<file path="config.mk">
export PLATFORM = ihp-sg13g2
export DESIGN_NAME = mode6_sub_seq
export DESIGN_NICKNAME = d
export VERILOG_FILES = /design/src/rtl/mode6_sub_seq.sv
export SDC_FILE = /design/constraint.sdc
export NUM_CORES = 1
export LEC_CHECK = 0
export ABC_AREA = 1
export ABC_CLOCK_PERIOD_IN_PS = 5700
export BUFFER_PORTS_ARGS = -buffer_cell sg13g2_buf_2
export CORE_MARGIN = 17
export CORE_UTILIZATION = 52
export DETAILED_ROUTE_END_ITERATION = 10
export GPL_TIMING_DRIVEN = 0
export PLACE_DENSITY = 0.95
export SYNTH_ARGS = -nofsm -noshare
export SYNTH_HDL_FRONTEND = slang
export SYNTH_SLANG_ARGS = --single-unit
</file>
<file path="constraint.sdc">
create_clock -name clk -period 5.7 [get_ports clk]
set_input_delay 0.855 -clock clk [delete_from_list [all_inputs] [get_ports clk]]
set_output_delay 0.855 -clock clk [all_outputs]
set_load 0.02 [all_outputs]
</file>
<file path="src/rtl/mode6_sub_seq.sv">
// mode6_sub_seq: sequencer for the two-lane softmax "x - max" subtract stage.
// Latches the row maximum on start, streams N packed pairs from the input
// buffer through the external two-lane FP subtract datapath and writes the
// N result pairs to the output buffer, then pulses done for one cycle.
// Optional macro MODE6_SUB_SEQ_PIPE_EN registers the datapath operands,
// adding one stage between the read data and the result capture.
module mode6_sub_seq #(
    parameter int DATAWIDTH = 16,
    parameter int ADDRWIDTH = 8,
    parameter int LENWIDTH  = 9
) (
    input  logic                   clk,
    input  logic                   reset,
    input  logic                   start,
    input  logic [LENWIDTH-1:0]    len,
    input  logic [ADDRWIDTH-1:0]   rd_base,
    input  logic [ADDRWIDTH-1:0]   wr_base,
    input  logic [DATAWIDTH-1:0]   max_in,
    output logic                   rd_en,
    output logic [ADDRWIDTH-1:0]   rd_addr,
    input  logic [2*DATAWIDTH-1:0] rd_data,
    output logic [DATAWIDTH-1:0]   sub_a0,
    output logic [DATAWIDTH-1:0]   sub_a1,
    output logic [DATAWIDTH-1:0]   sub_b,
    input  logic [DATAWIDTH-1:0]   sub_z0,
    input  logic [DATAWIDTH-1:0]   sub_z1,
    output logic                   wr_en,
    output logic [ADDRWIDTH-1:0]   wr_addr,
    output logic [2*DATAWIDTH-1:0] wr_data,
    output logic                   busy,
    output logic                   done
);

    typedef enum logic [1:0] {
        ST_IDLE  = 2'd0,
        ST_RUN   = 2'd1,
        ST_DRAIN = 2'd2,
        ST_DONE  = 2'd3
    } state_t;

    // Largest legal length: every address of the buffer exactly once.
    localparam logic [LENWIDTH-1:0] LEN_MAX = LENWIDTH'(1) << ADDRWIDTH;

    state_t                 state_r;
    logic [LENWIDTH-1:0]    rd_left_r;   // reads still to issue after the current one
    logic [ADDRWIDTH-1:0]   wr_ptr_r;    // address of the next write
    logic [DATAWIDTH-1:0]   max_r;       // row maximum latched on accepted start
    logic                   rd_vld_r;    // rd_data carries a requested word this cycle
    logic [LENWIDTH-1:0]    len_eff_s;
    logic                   wr_stage_vld_s;  // datapath result is valid this cycle
    logic                   pipe_busy_s;     // any stage still holds a pair in flight

    // Clamp over-long requests to a full buffer sweep.
    always_comb begin
        len_eff_s = len;
        if (len > LEN_MAX) begin
            len_eff_s = LEN_MAX;
        end else begin
            len_eff_s = len;
        end
    end

`ifdef MODE6_SUB_SEQ_PIPE_EN
    logic                 op_vld_r;
    logic [DATAWIDTH-1:0] sub_a0_r;
    logic [DATAWIDTH-1:0] sub_a1_r;
    logic [DATAWIDTH-1:0] sub_b_r;

    // Operand register stage in front of the datapath; zero when no data.
    always_ff @(posedge clk or posedge reset) begin
        if (reset) begin
            op_vld_r <= 1'b0;
            sub_a0_r <= {DATAWIDTH{1'b0}};
            sub_a1_r <= {DATAWIDTH{1'b0}};
            sub_b_r  <= {DATAWIDTH{1'b0}};
        end else begin
            op_vld_r <= rd_vld_r;
            sub_b_r  <= max_r;
            if (rd_vld_r) begin
                sub_a0_r <= rd_data[DATAWIDTH-1:0];
                sub_a1_r <= rd_data[2*DATAWIDTH-1:DATAWIDTH];
            end else begin
                sub_a0_r <= {DATAWIDTH{1'b0}};
                sub_a1_r <= {DATAWIDTH{1'b0}};
            end
        end
    end

    assign sub_a0         = sub_a0_r;
    assign sub_a1         = sub_a1_r;
    assign sub_b          = sub_b_r;
    assign wr_stage_vld_s = op_vld_r;
    assign pipe_busy_s    = rd_vld_r | op_vld_r;
`else
    assign sub_a0         = rd_vld_r ? rd_data[DATAWIDTH-1:0] : {DATAWIDTH{1'b0}};
    assign sub_a1         = rd_vld_r ? rd_data[2*DATAWIDTH-1:DATAWIDTH] : {DATAWIDTH{1'b0}};
    assign sub_b          = max_r;
    assign wr_stage_vld_s = rd_vld_r;
    assign pipe_busy_s    = rd_vld_r;
`endif

    // Control FSM, read issue, result capture and write issue.
    always_ff @(posedge clk or posedge reset) begin
        if (reset) begin
            state_r   <= ST_IDLE;
            rd_left_r <= {LENWIDTH{1'b0}};
            wr_ptr_r  <= {ADDRWIDTH{1'b0}};
            max_r     <= {DATAWIDTH{1'b0}};
            rd_vld_r  <= 1'b0;
            rd_en     <= 1'b0;
            rd_addr   <= {ADDRWIDTH{1'b0}};
            wr_en     <= 1'b0;
            wr_addr   <= {ADDRWIDTH{1'b0}};
            wr_data   <= {(2*DATAWIDTH){1'b0}};
            busy      <= 1'b0;
            done      <= 1'b0;
        end else begin
            // Read data arrives one cycle after the strobe.
            rd_vld_r <= rd_en;

            // Write stage: capture the datapath result for every valid pair.
            if (wr_stage_vld_s) begin
                wr_en    <= 1'b1;
                wr_addr  <= wr_ptr_r;
                wr_ptr_r <= wr_ptr_r + ADDRWIDTH'(1);
                wr_data  <= {sub_z1, sub_z0};
            end else begin
                wr_en    <= 1'b0;
            end

            case (state_r)
                ST_IDLE: begin
                    if (start) begin
                        max_r    <= max_in;
                        wr_ptr_r <= wr_base;
                        if (len_eff_s == {LENWIDTH{1'b0}}) begin
                            state_r <= ST_DONE;
                            done    <= 1'b1;
                        end else begin
                            state_r   <= ST_RUN;
                            rd_en     <= 1'b1;
                            rd_addr   <= rd_base;
                            rd_left_r <= len_eff_s - LENWIDTH'(1);
                            busy      <= 1'b1;
                        end
                    end
                end
                ST_RUN: begin
                    if (rd_left_r == {LENWIDTH{1'b0}}) begin
                        rd_en   <= 1'b0;
                        state_r <= ST_DRAIN;
                    end else begin
                        rd_addr   <= rd_addr + ADDRWIDTH'(1);
                        rd_left_r <= rd_left_r - LENWIDTH'(1);
                    end
                end
                ST_DRAIN: begin
                    // Nothing left in flight: the final write is on the bus now.
                    if (!pipe_busy_s) begin
                        state_r <= ST_DONE;
                        busy    <= 1'b0;
                        done    <= 1'b1;
                    end
                end
                ST_DONE: begin
                    done    <= 1'b0;
                    state_r <= ST_IDLE;
                end
                default: begin
                    state_r <= ST_IDLE;
                    rd_en   <= 1'b0;
                    busy    <= 1'b0;
                    done    <= 1'b0;
                end
            endcase
        end
    end

endmodule
</file>
# Yosys cells after proc, flatten, opt, wreduce, memory -nomap -nowiden
# Index checks and enable logic that the tools add are counted.
dict set report totals {
  reg_bits 88
  latch_bits 0
  ramBits 0
  rom_bits 0
  elab_cells 68
  memories 0
}
dict set report classes {
  n_addsub 4
  mul 0
  n_div 0
  magnitude_cmp 1
  eq_ne 9
  n_shift 0
  mux 30
  bitwise 0
  n_reduce_logical 12
}
# op n
set op_table {}
lappend op_table {{two-way mux 8 bit} 6}
lappend op_table {{two-way mux 9 bit} 4}
lappend op_table {{two-way mux 16 bit} 2}
lappend op_table {{zero test 9 bit} 2}
lappend op_table {{one-hot mux 9 bit (2 select lines)} 1}
lappend op_table {{subtractor 9 x 1 -> 9 bit, second input constant} 2}
lappend op_table {{adder 8 x 1 -> 8 bit, second input constant} 2}
lappend op_table {{one-hot mux 8 bit (2 select lines)} 1}
lappend op_table {{AND reduction 4 bit} 4}
lappend op_table {{inequality test 2 bit, second input constant} 6}
lappend op_table {{> comparator 9 bit, second input constant} 1}
lappend op_table {{two-way mux 1 bit} 8}
lappend op_table {{two-way mux 2 bit} 4}
lappend op_table {{one-hot mux 2 bit (4 select lines)} 1}
lappend op_table {{== test 2 bit, second input constant} 2}
lappend op_table {{one-hot mux 1 bit (2 select lines)} 2}
lappend op_table {{nonzero test 2 bit} 2}
lappend op_table {{one-hot mux 1 bit (3 select lines)} 1}
lappend op_table {{AND reduction 3 bit} 1}
lappend op_table {{nonzero test 3 bit} 1}
lappend op_table {{== test 2 x 1 -> 1 bit, second input constant} 1}
lappend op_table {{zero test 2 bit} 1}
lappend op_table {{AND reduction 2 bit} 1}

# Longest topological paths before layout
# Gate-level depths: netlist of the first run.
dict set report logic_depth {
  depth_word 6
  ltp_mapped 12
  mapped_depth_nobuf 12
}

# Least setup slack after synthesis of the first run
# Ideal clock, no wire load.
dict set report synth_timing {
  path_kind {input-to-output}
  startpoint {input port rd_data[0]}
  endpoint {output port sub_a0[0]}
  t_arrival_ns 0.984
  required_time_ns 4.845
  slack_ns 3.861
  cell_stages 2
  path_cell_list {nand2_1 -> inv_1}
}
dict set report synth_via {
  elab_chain_cells 1
}
# element line
set synth_rtl {}
lappend synth_rtl {{start: declaration} 21} ;# input logic [2*DATAWIDTH-1:0] rd_data,
lappend synth_rtl {{two-way mux 16 bit} 95} ;# assign sub_a0 = rd_vld_r ? rd_data[DATAWIDTH-1:0] : {DATAWIDTH{1'b0}};
lappend synth_rtl {{end: declaration} 22} ;# output logic [DATAWIDTH-1:0] sub_a0,
# Every way passes these cells.

# Final worst setup path of the first run
dict set report layout_timing {
  startpoint {register rd_vld_r (netlist: pipe_busy_s)}
  endpoint {output port sub_a1[10]}
}
dict set report layout_via {
  elab_chain_cells 1
}
# element line
set layout_rtl {}
lappend layout_rtl {{start: declaration} 48} ;# logic rd_vld_r;
lappend layout_rtl {{start signal: assignment} 119} ;# rd_vld_r <= rd_en;
lappend layout_rtl {{two-way mux 16 bit} 96} ;# assign sub_a1 = rd_vld_r ? rd_data[2*DATAWIDTH-1:DATAWIDTH] : {DATAWIDTH{1'b0}};
lappend layout_rtl {{end: declaration} 23} ;# output logic [DATAWIDTH-1:0] sub_a1,
# Every way passes these cells.

==> metrics.md, run 1 <==
| Metric | Value |
|---|---|
| Status | `finished, violations left` |
| Failing checks | `max-fanout violations` |
| Fillers | `630` |
| CTS buffer count | `17` |
| Fmax | `0.429 GHz` |
| Critical path data arrival time | `roughly 1500 ps` |
| Crit path from | `pipe_busy_s$_DFF_PP0_` |
| Worst min-delay path category | `flop to flop` |
| CP required | `just under 5000 ps` |
| CP max FO | `8` |
| Vias per cell | `5.45` |
| N_diodes | `0` |
| Antenna-violating nets left | `0` |
| Clock Latency Late Sink | `330 ps` |
| CTS Buffer Depth | `2` |
| Most frequent cells in the layout | `208 x buf_2, 88 x dfrbpq_1, 83 x nand2_1, 71 x inv_1, 52 x mux2_1` |
| Min cycle time layout | `approximately 2300 ps` |
| CTS tree | `done` |
| #FFs+latches synth | `a little under 90` |
| Final Power | `roughly 2.2 mW` |
| DP Area | `about 9500 um^2` |
| RD Place Congestion | `~0.57` |
| Initial antenna violation count | `0` |
| Final WL | `18,300 um` |
| Io pins | `about 210` |
| Post_cts resized | `0` |
| Capture point of the worst reg-to-reg path | `rd_addr[7]$_DFFE_PP0P_` |
| Well Taps | `0` |
| Port Buffers | `slightly above 200` |
| R2r worst-path depth | `10` |
| Share of cells above drive strength 1 | `about a third` |
| Syn nets | `around 530` |
| Die height | `153 um` |
| Initial DRT Pass Iterations | `5` |
| Post-CTS Setup Bufs | `0` |
| Initial DRC count | `approximately 140` |
| Hold Path Depth | `0` |
| Post-synth top area share | `58.1%` |
| Largest net degree at the start of global routing | `17` |
| Fin cells | `just under 700` |
| CTS root buffer | `buf_4` |
| Detailed placement HPWL | `15,200 um` |
| Max VDD drop | `about 3.3 mV` |
| Global-route wire length before repair | `approximately 28,000 um` |
| Library cells used by synthesis | `26` |
| Sequential area share after synthesis | `roughly three fifths` |
| Finish-stage setup viols | `0` |
| Die Footprint | `23,500 um^2` |
| Total clock sinks | `88` |
| Final instance area | `between 9000 and 10,000 um^2` |
| P_leak | `~330 nW` |
| Mapped cell area | `between 7000 and 8000 um^2` |
| Max-fanout violation count | `1` |
| Synth top area cells | `dfrbpq_1 58%, mux2_1 13%, nand2_1 8.1%` |
| GRT Residual Overflow | `0` |
| CTS Hold Bufs | `0` |
| Post-Synthesis Cells | `420` |
| Pins Over Slew Limit | `0` |
| Worst Hold Path EP | `pipe_busy_s$_DFF_PP0_` |
| Fin crit share | `a little over 40%` |
| CP Class | `flop to output port` |
| DR DRC count | `0` |
| Core area | `13,900 um^2` |
| Initial Util | `between 50% and 60%` |
| Final nets | `roughly 790` |
| Ys Warns | `1` |
| Hold wc startpoint | `rd_en$_DFFE_PP0P_` |
| Final Hold Viols | `0` |
| Avg WL per Cell | `between 20 and 30 um` |
| Hold Worst Slack | `235 ps` |
| CP startpoint kind | `flop` |
| Clock-pin slew on the worst setup and hold paths | `around 30 ps` |
| Layout area overhead | `34.2%` |
| Commonest non-fill, non-tap cell in the layout | `buf_2` |
| Area leader, netlist | `dfrbpq_1` |
| Worst Skew | `between 3 and 4 ps` |
| Reg2reg start | `state_r[0]$_DFFE_PP0P_` |
| RSZ-0062 raised after global routing | `false` |
| Number of H-tree levels | `4` |
| # rows | `31` |
| R2r setup slk | `3920 ps` |
| CP endpoint kind | `output port` |
| Max_slew headroom | `90.5%` |
| Max-cap viol count | `0` |
| Synth Area per Inst | `about 18 um^2` |
| Slew @ Worst Pin | `237 ps` |
| Via count | `3,720` |
| Vias in the first global route | `slightly below 4,000` |
| Die W | `153 um` |
| PwrDens | `between 200 and 250 nW/um^2` |
| GRT Util Overall | `roughly a tenth` |
| Final setup TNS | `0 ps` |
| Placed Instances | `656` |
-- synth_stat cells (all sizes together) --
master,n
a21oi,20
nand4,2
a21o,2
nor2,31
dfrbpq,88
nor3,3
xnor2,1
a22oi,6
nor2b,4
nand3b,2
nand2,84
buf,16
and2,2
o21ai,27
xor2,3
nand3,6
mux2,52
nor4,2
inv,64
nand2b,5
-- cells by family (layout without fill, tap and decap cells) --
| logic type | count (synthesis) | after routing | synth area share (%) |
|---|---|---|---|
| xor gates and xnor gates | 4 | 4 | 0.783 |
| buffers and inverters | 80 | 343 | 6.56 |
| DFF | 88 | 88 | 58.1 |
| muxes | 52 | 52 | 12.7 |
| and+or+nand+nor | 141 | 141 | 14.8 |
| AOI/OAI and AO/OA | 55 | 55 | 6.97 |
-- per-stage QoR --
stage,utilization [%],worst slack [ps]
floorplan,-,3120
global placement,66.6,2570
detailed placement,68.1,3490
CTS,71.3,3340
global route,71.4,3210
finish,71.4,3370
-- worst max-delay path by stage --
stage / endpoint / cells after the start / slack [ps]
2_1_floorplan: busy$_DFFE_PP0P_ / 1 / 3120
3_3_place_gp: wr_data[22]$_DFFE_PP0P_ / 2 / 2570
3_5_place_dp: rd_addr[7]$_DFFE_PP0P_ / 11 / 3490
4_1_cts: sub_a1[10] / 7 / 3340
5_1_grt: sub_a1[10] / 7 / 3210
6_report: sub_a1[10] / 7 / 3370
-- flip-flops by register name (all words and copies together) (netlist names) --
register,cells
wr_en,1
state_r,2
rd_left_r,9
pipe_busy_s,1
rd_en,1
wr_ptr_r,8
sub_b,16
done,1
rd_addr,8
busy,1
wr_data,32
wr_addr,8
-- final cells by class --
class	count	area, um^2	share of cell area, %
Buffer	16	132	1.33
Multi-Input combinational cell	252	2620	26.3
Clock inverter	8	43.5	0.437
Timing Repair Buffer	238	2100	21.1
Clock buffer	17	392	3.94
Sequential cell	88	4310	43.3
Inverter	64	354	3.55
-- power by group --
part | internal (mW) | switching, mW
clock network | 0.215 | 0.152
logic | 0.273 | 0.376
registers | 1.09 | 0.0741
total | 1.58 | 0.603
-- layer usage --
metal   up-vias  routed length, um  GRT usage (%)
Metal1     1934                  -              -
Metal2     1707               9640           26.6
Metal3       79               8250           16.2
Metal4        0                398         0.0194
Metal5        -                  0              0
-- critical path: stages (launching register included) --
cell and delay [ps]:
dfrbpq_1 220, buf_1 150, buf_1 210, buf_1 150, buf_1 190, nand2_1 90
inv_1 40, buf_2 100
(Power assumes the default switching activity.)
==> run 2: changes to the inputs <==
Settings changed: ABC_CLOCK_PERIOD_IN_PS 5700 to 2400, CORE_UTILIZATION 52 to 48, PLACE_DENSITY 0.95 to 0.9.
Clock period 5.7 ns to 2.4 ns, I/O delays scaled along.
==> metrics.md, run 2 (synthesis results as in run 1) <==
| Metric | Value |
|---|---|
| Critical path's most frequent cell | `buf_1` |
| Slowest Stage Delay on Critical Path | `230 ps (about the same)` |
| Min cycle time layout | `~1800 ps` |
| GRT busiest layer | `Metal2` |
| Initial Util | `49.5% (-3.7 points)` |
| R2r worst-path depth | `10 (unchanged)` |
| Io pins | `208 (unchanged)` |
| Global Route Metal4 Usage | `0% (-0.019 points)` |
| P_leak | `391 nW (+19%)` |
| Layout area overhead | `34.1% (about the same)` |
| Hold Path Depth | `3 (+3)` |
| RD Place Congestion | `0.569 (-0.54%)` |
| Critical path data arrival time | `1470 ps (about the same)` |
| Fin crit share | `roughly three quarters` |
| CP endpoint kind | `output port` |
| Slowest-stage cell, CP | `dfrbpq_1` |
| Largest net degree at the start of global routing | `17 (unchanged)` |
| RSZ-0062 raised after global routing | `false` |
| Worst min-delay path category | `input port to flop` |
| Final setup TNS | `0 ps (unchanged)` |
| CTS Hold Bufs | `0 (unchanged)` |
| Max_slew headroom | `90.1% (-0.41 points)` |
| Final Hold Viols | `0 (unchanged)` |
| Detailed placement HPWL | `15,400 um (+1.1%)` |
| Max-fanout violation count | `1 (unchanged)` |
| Die Footprint | `25,100 um^2 (+6.5%)` |
| CP required | `2040 ps (-2810 ps)` |
| CTS tree | `done` |
| DR DRC count | `0 (unchanged)` |
| Avg WL per Cell | `26.8 um (+0.26%)` |
| CP max FO | `8 (unchanged)` |
| Core area | `15,000 um^2 (+7.4%)` |
| CP Class | `flop to output port` |
| Placed Instances | `655 (-0.15%)` |
| Post_cts resized | `0 (unchanged)` |
| Port Buffers | `207 (unchanged)` |
| Crit-path cells | `buf_1, buf_1, buf_1, buf_1, nand2_1, inv_1, buf_2` |
| Total clock sinks | `88 (unchanged)` |
| N_diodes | `0 (unchanged)` |
| Fmax | `about 0.55 GHz` |
| Finish-stage setup viols | `0 (unchanged)` |
| Post-CTS Setup Bufs | `0 (unchanged)` |
| Final design utilization | `66.4% (-5.0 points)` |
| Largest register by flop count | `wr_data` |
| Initial antenna violation count | `0 (unchanged)` |
| Final WL | `18,300 um (+0.11%)` |
| Die W | `158 um (+3.2%)` |
| Clock-pin slew on the worst setup and hold paths | `30 ps (about the same)` |
| GRT Residual Overflow | `0 (unchanged)` |
| PwrDens | `524 nW/um^2 (+140%)` |
| Buf+Inv Stages, Crit Path | `6 (unchanged)` |
| Well Taps | `0 (unchanged)` |
| Number of H-tree levels | `4 (unchanged)` |
| Commonest non-fill, non-tap cell in the layout | `buf_2` |
| # rows | `32 (+3.2%)` |
| Fin cells | `682 (-0.15%)` |
| Vias per cell | `5.47 (+0.42%)` |
| Fillers | `712 (+13%)` |
| Clock Latency Late Sink | `340 ps (about the same)` |
| Status | `finished, violations left` |
| CTS root buffer | `buf_4` |
| Final nets | `784 (-0.13%)` |
| Pins Over Slew Limit | `0 (unchanged)` |
| Largest register FFs | `32 (unchanged)` |
| Final worst slack | `571 ps (-2800 ps)` |
| Max-cap viol count | `0 (unchanged)` |
| Worst Skew | `3.74 ps (+0.197 ps)` |
| CP top delay family | `buffers and inverters` |
| CTS buffer count | `17 (unchanged)` |
| Vias in the first global route | `3,760 (-3.4%)` |
| Antenna-violating nets left | `0 (unchanged)` |
| R2r setup slk | `650 ps (-3270 ps)` |
| Slew @ Worst Pin | `248 ps (+10.3 ps)` |
| Worst slack, placed | `683 ps (-2800 ps)` |
| Max VDD drop | `9.56 mV (+190%)` |
| GRT Util Overall | `9.49% (-0.89 points)` |
| Final instance area | `9950 um^2 (about the same)` |
| Most frequent cells in the layout | `208 x buf_2, 88 x dfrbpq_1, 83 x nand2_1, 71 x inv_1, 52 x mux2_1` |
| Die height | `158 um (+3.2%)` |
| Initial DRT Pass Iterations | `4 (-1)` |
| Crit. path cell count | `7 (unchanged)` |
| CTS Buffer Depth | `2 (unchanged)` |
| Failing checks | `max-fanout violations` |
| Share of cells above drive strength 1 | `33.9% (+0.050 points)` |
| Metal3 global-route usage | `14.6% (-1.6 points)` |
| Via count | `3,730 (+0.27%)` |
| Initial DRC count | `227 (+59%)` |
| GR Layer Usage Metal2 | `24.4% (-2.1 points)` |
| DP Area | `9500 um^2 (about the same)` |
| Global-route wire length before repair | `26,500 um (-4.7%)` |
| CP startpoint kind | `flop` |
==> run 2: path summary, 6_finish.rpt <==
kind / from / end
worst max-delay path: pipe_busy_s$_DFF_PP0_ / sub_a1[13]
worst min-delay path: wr_base[4] / wr_ptr_r[4]$_DFF_PP0_
worst max register to register: state_r[0]$_DFFE_PP0P_ / rd_addr[7]$_DFFE_PP0P_
worst min register to register: rd_en$_DFFE_PP0P_ / pipe_busy_s$_DFF_PP0_
max in group asynchronous: reset / wr_data[22]$_DFFE_PP0P_
min in group asynchronous: reset / wr_addr[1]$_DFFE_PP0P_
==> run 2: power breakdown <==
group,switching [mW],internal [mW]
sequential,0.184,2.59
combinational,0.899,0.649
clock,0.374,0.513
total,1.46,3.76
==> run 2: tightest hold or removal path: stages <==
cell	delay [ps]
buf_2	60
nand2_1	40
o21ai_1	40
==> run 2: through the flow <==
| stage | power (mW) | hold slack [ps] |
|---|---|---|
| after CTS | 5.22 | 189 |
| after floorplan | 3.73 | 220 |
| after detailed placement | 4.33 | 225 |
| final | 5.21 | 195 |
| after global routing | 5.46 | 182 |
| after global placement | 4.22 | 224 |
==> run 2: layout make-up <==
type / instances / area [um^2] / area share, %
Timing Repair Buffer: 237 / 2100 / 21.1
Sequential cell: 88 / 4310 / 43.3
Clock buffer: 17 / 392 / 3.94
Multi-Input combinational cell: 252 / 2620 / 26.3
Buffer: 16 / 132 / 1.33
Clock inverter: 8 / 43.5 / 0.438
Inverter: 64 / 354 / 3.56
==> run 2: per-layer routing <==
metal / wire [um] / part of all wire (%)
Metal5: 0 / 0
Metal4: 353 / 1.9
Metal3: 8060 / 44
Metal2: 9890 / 54
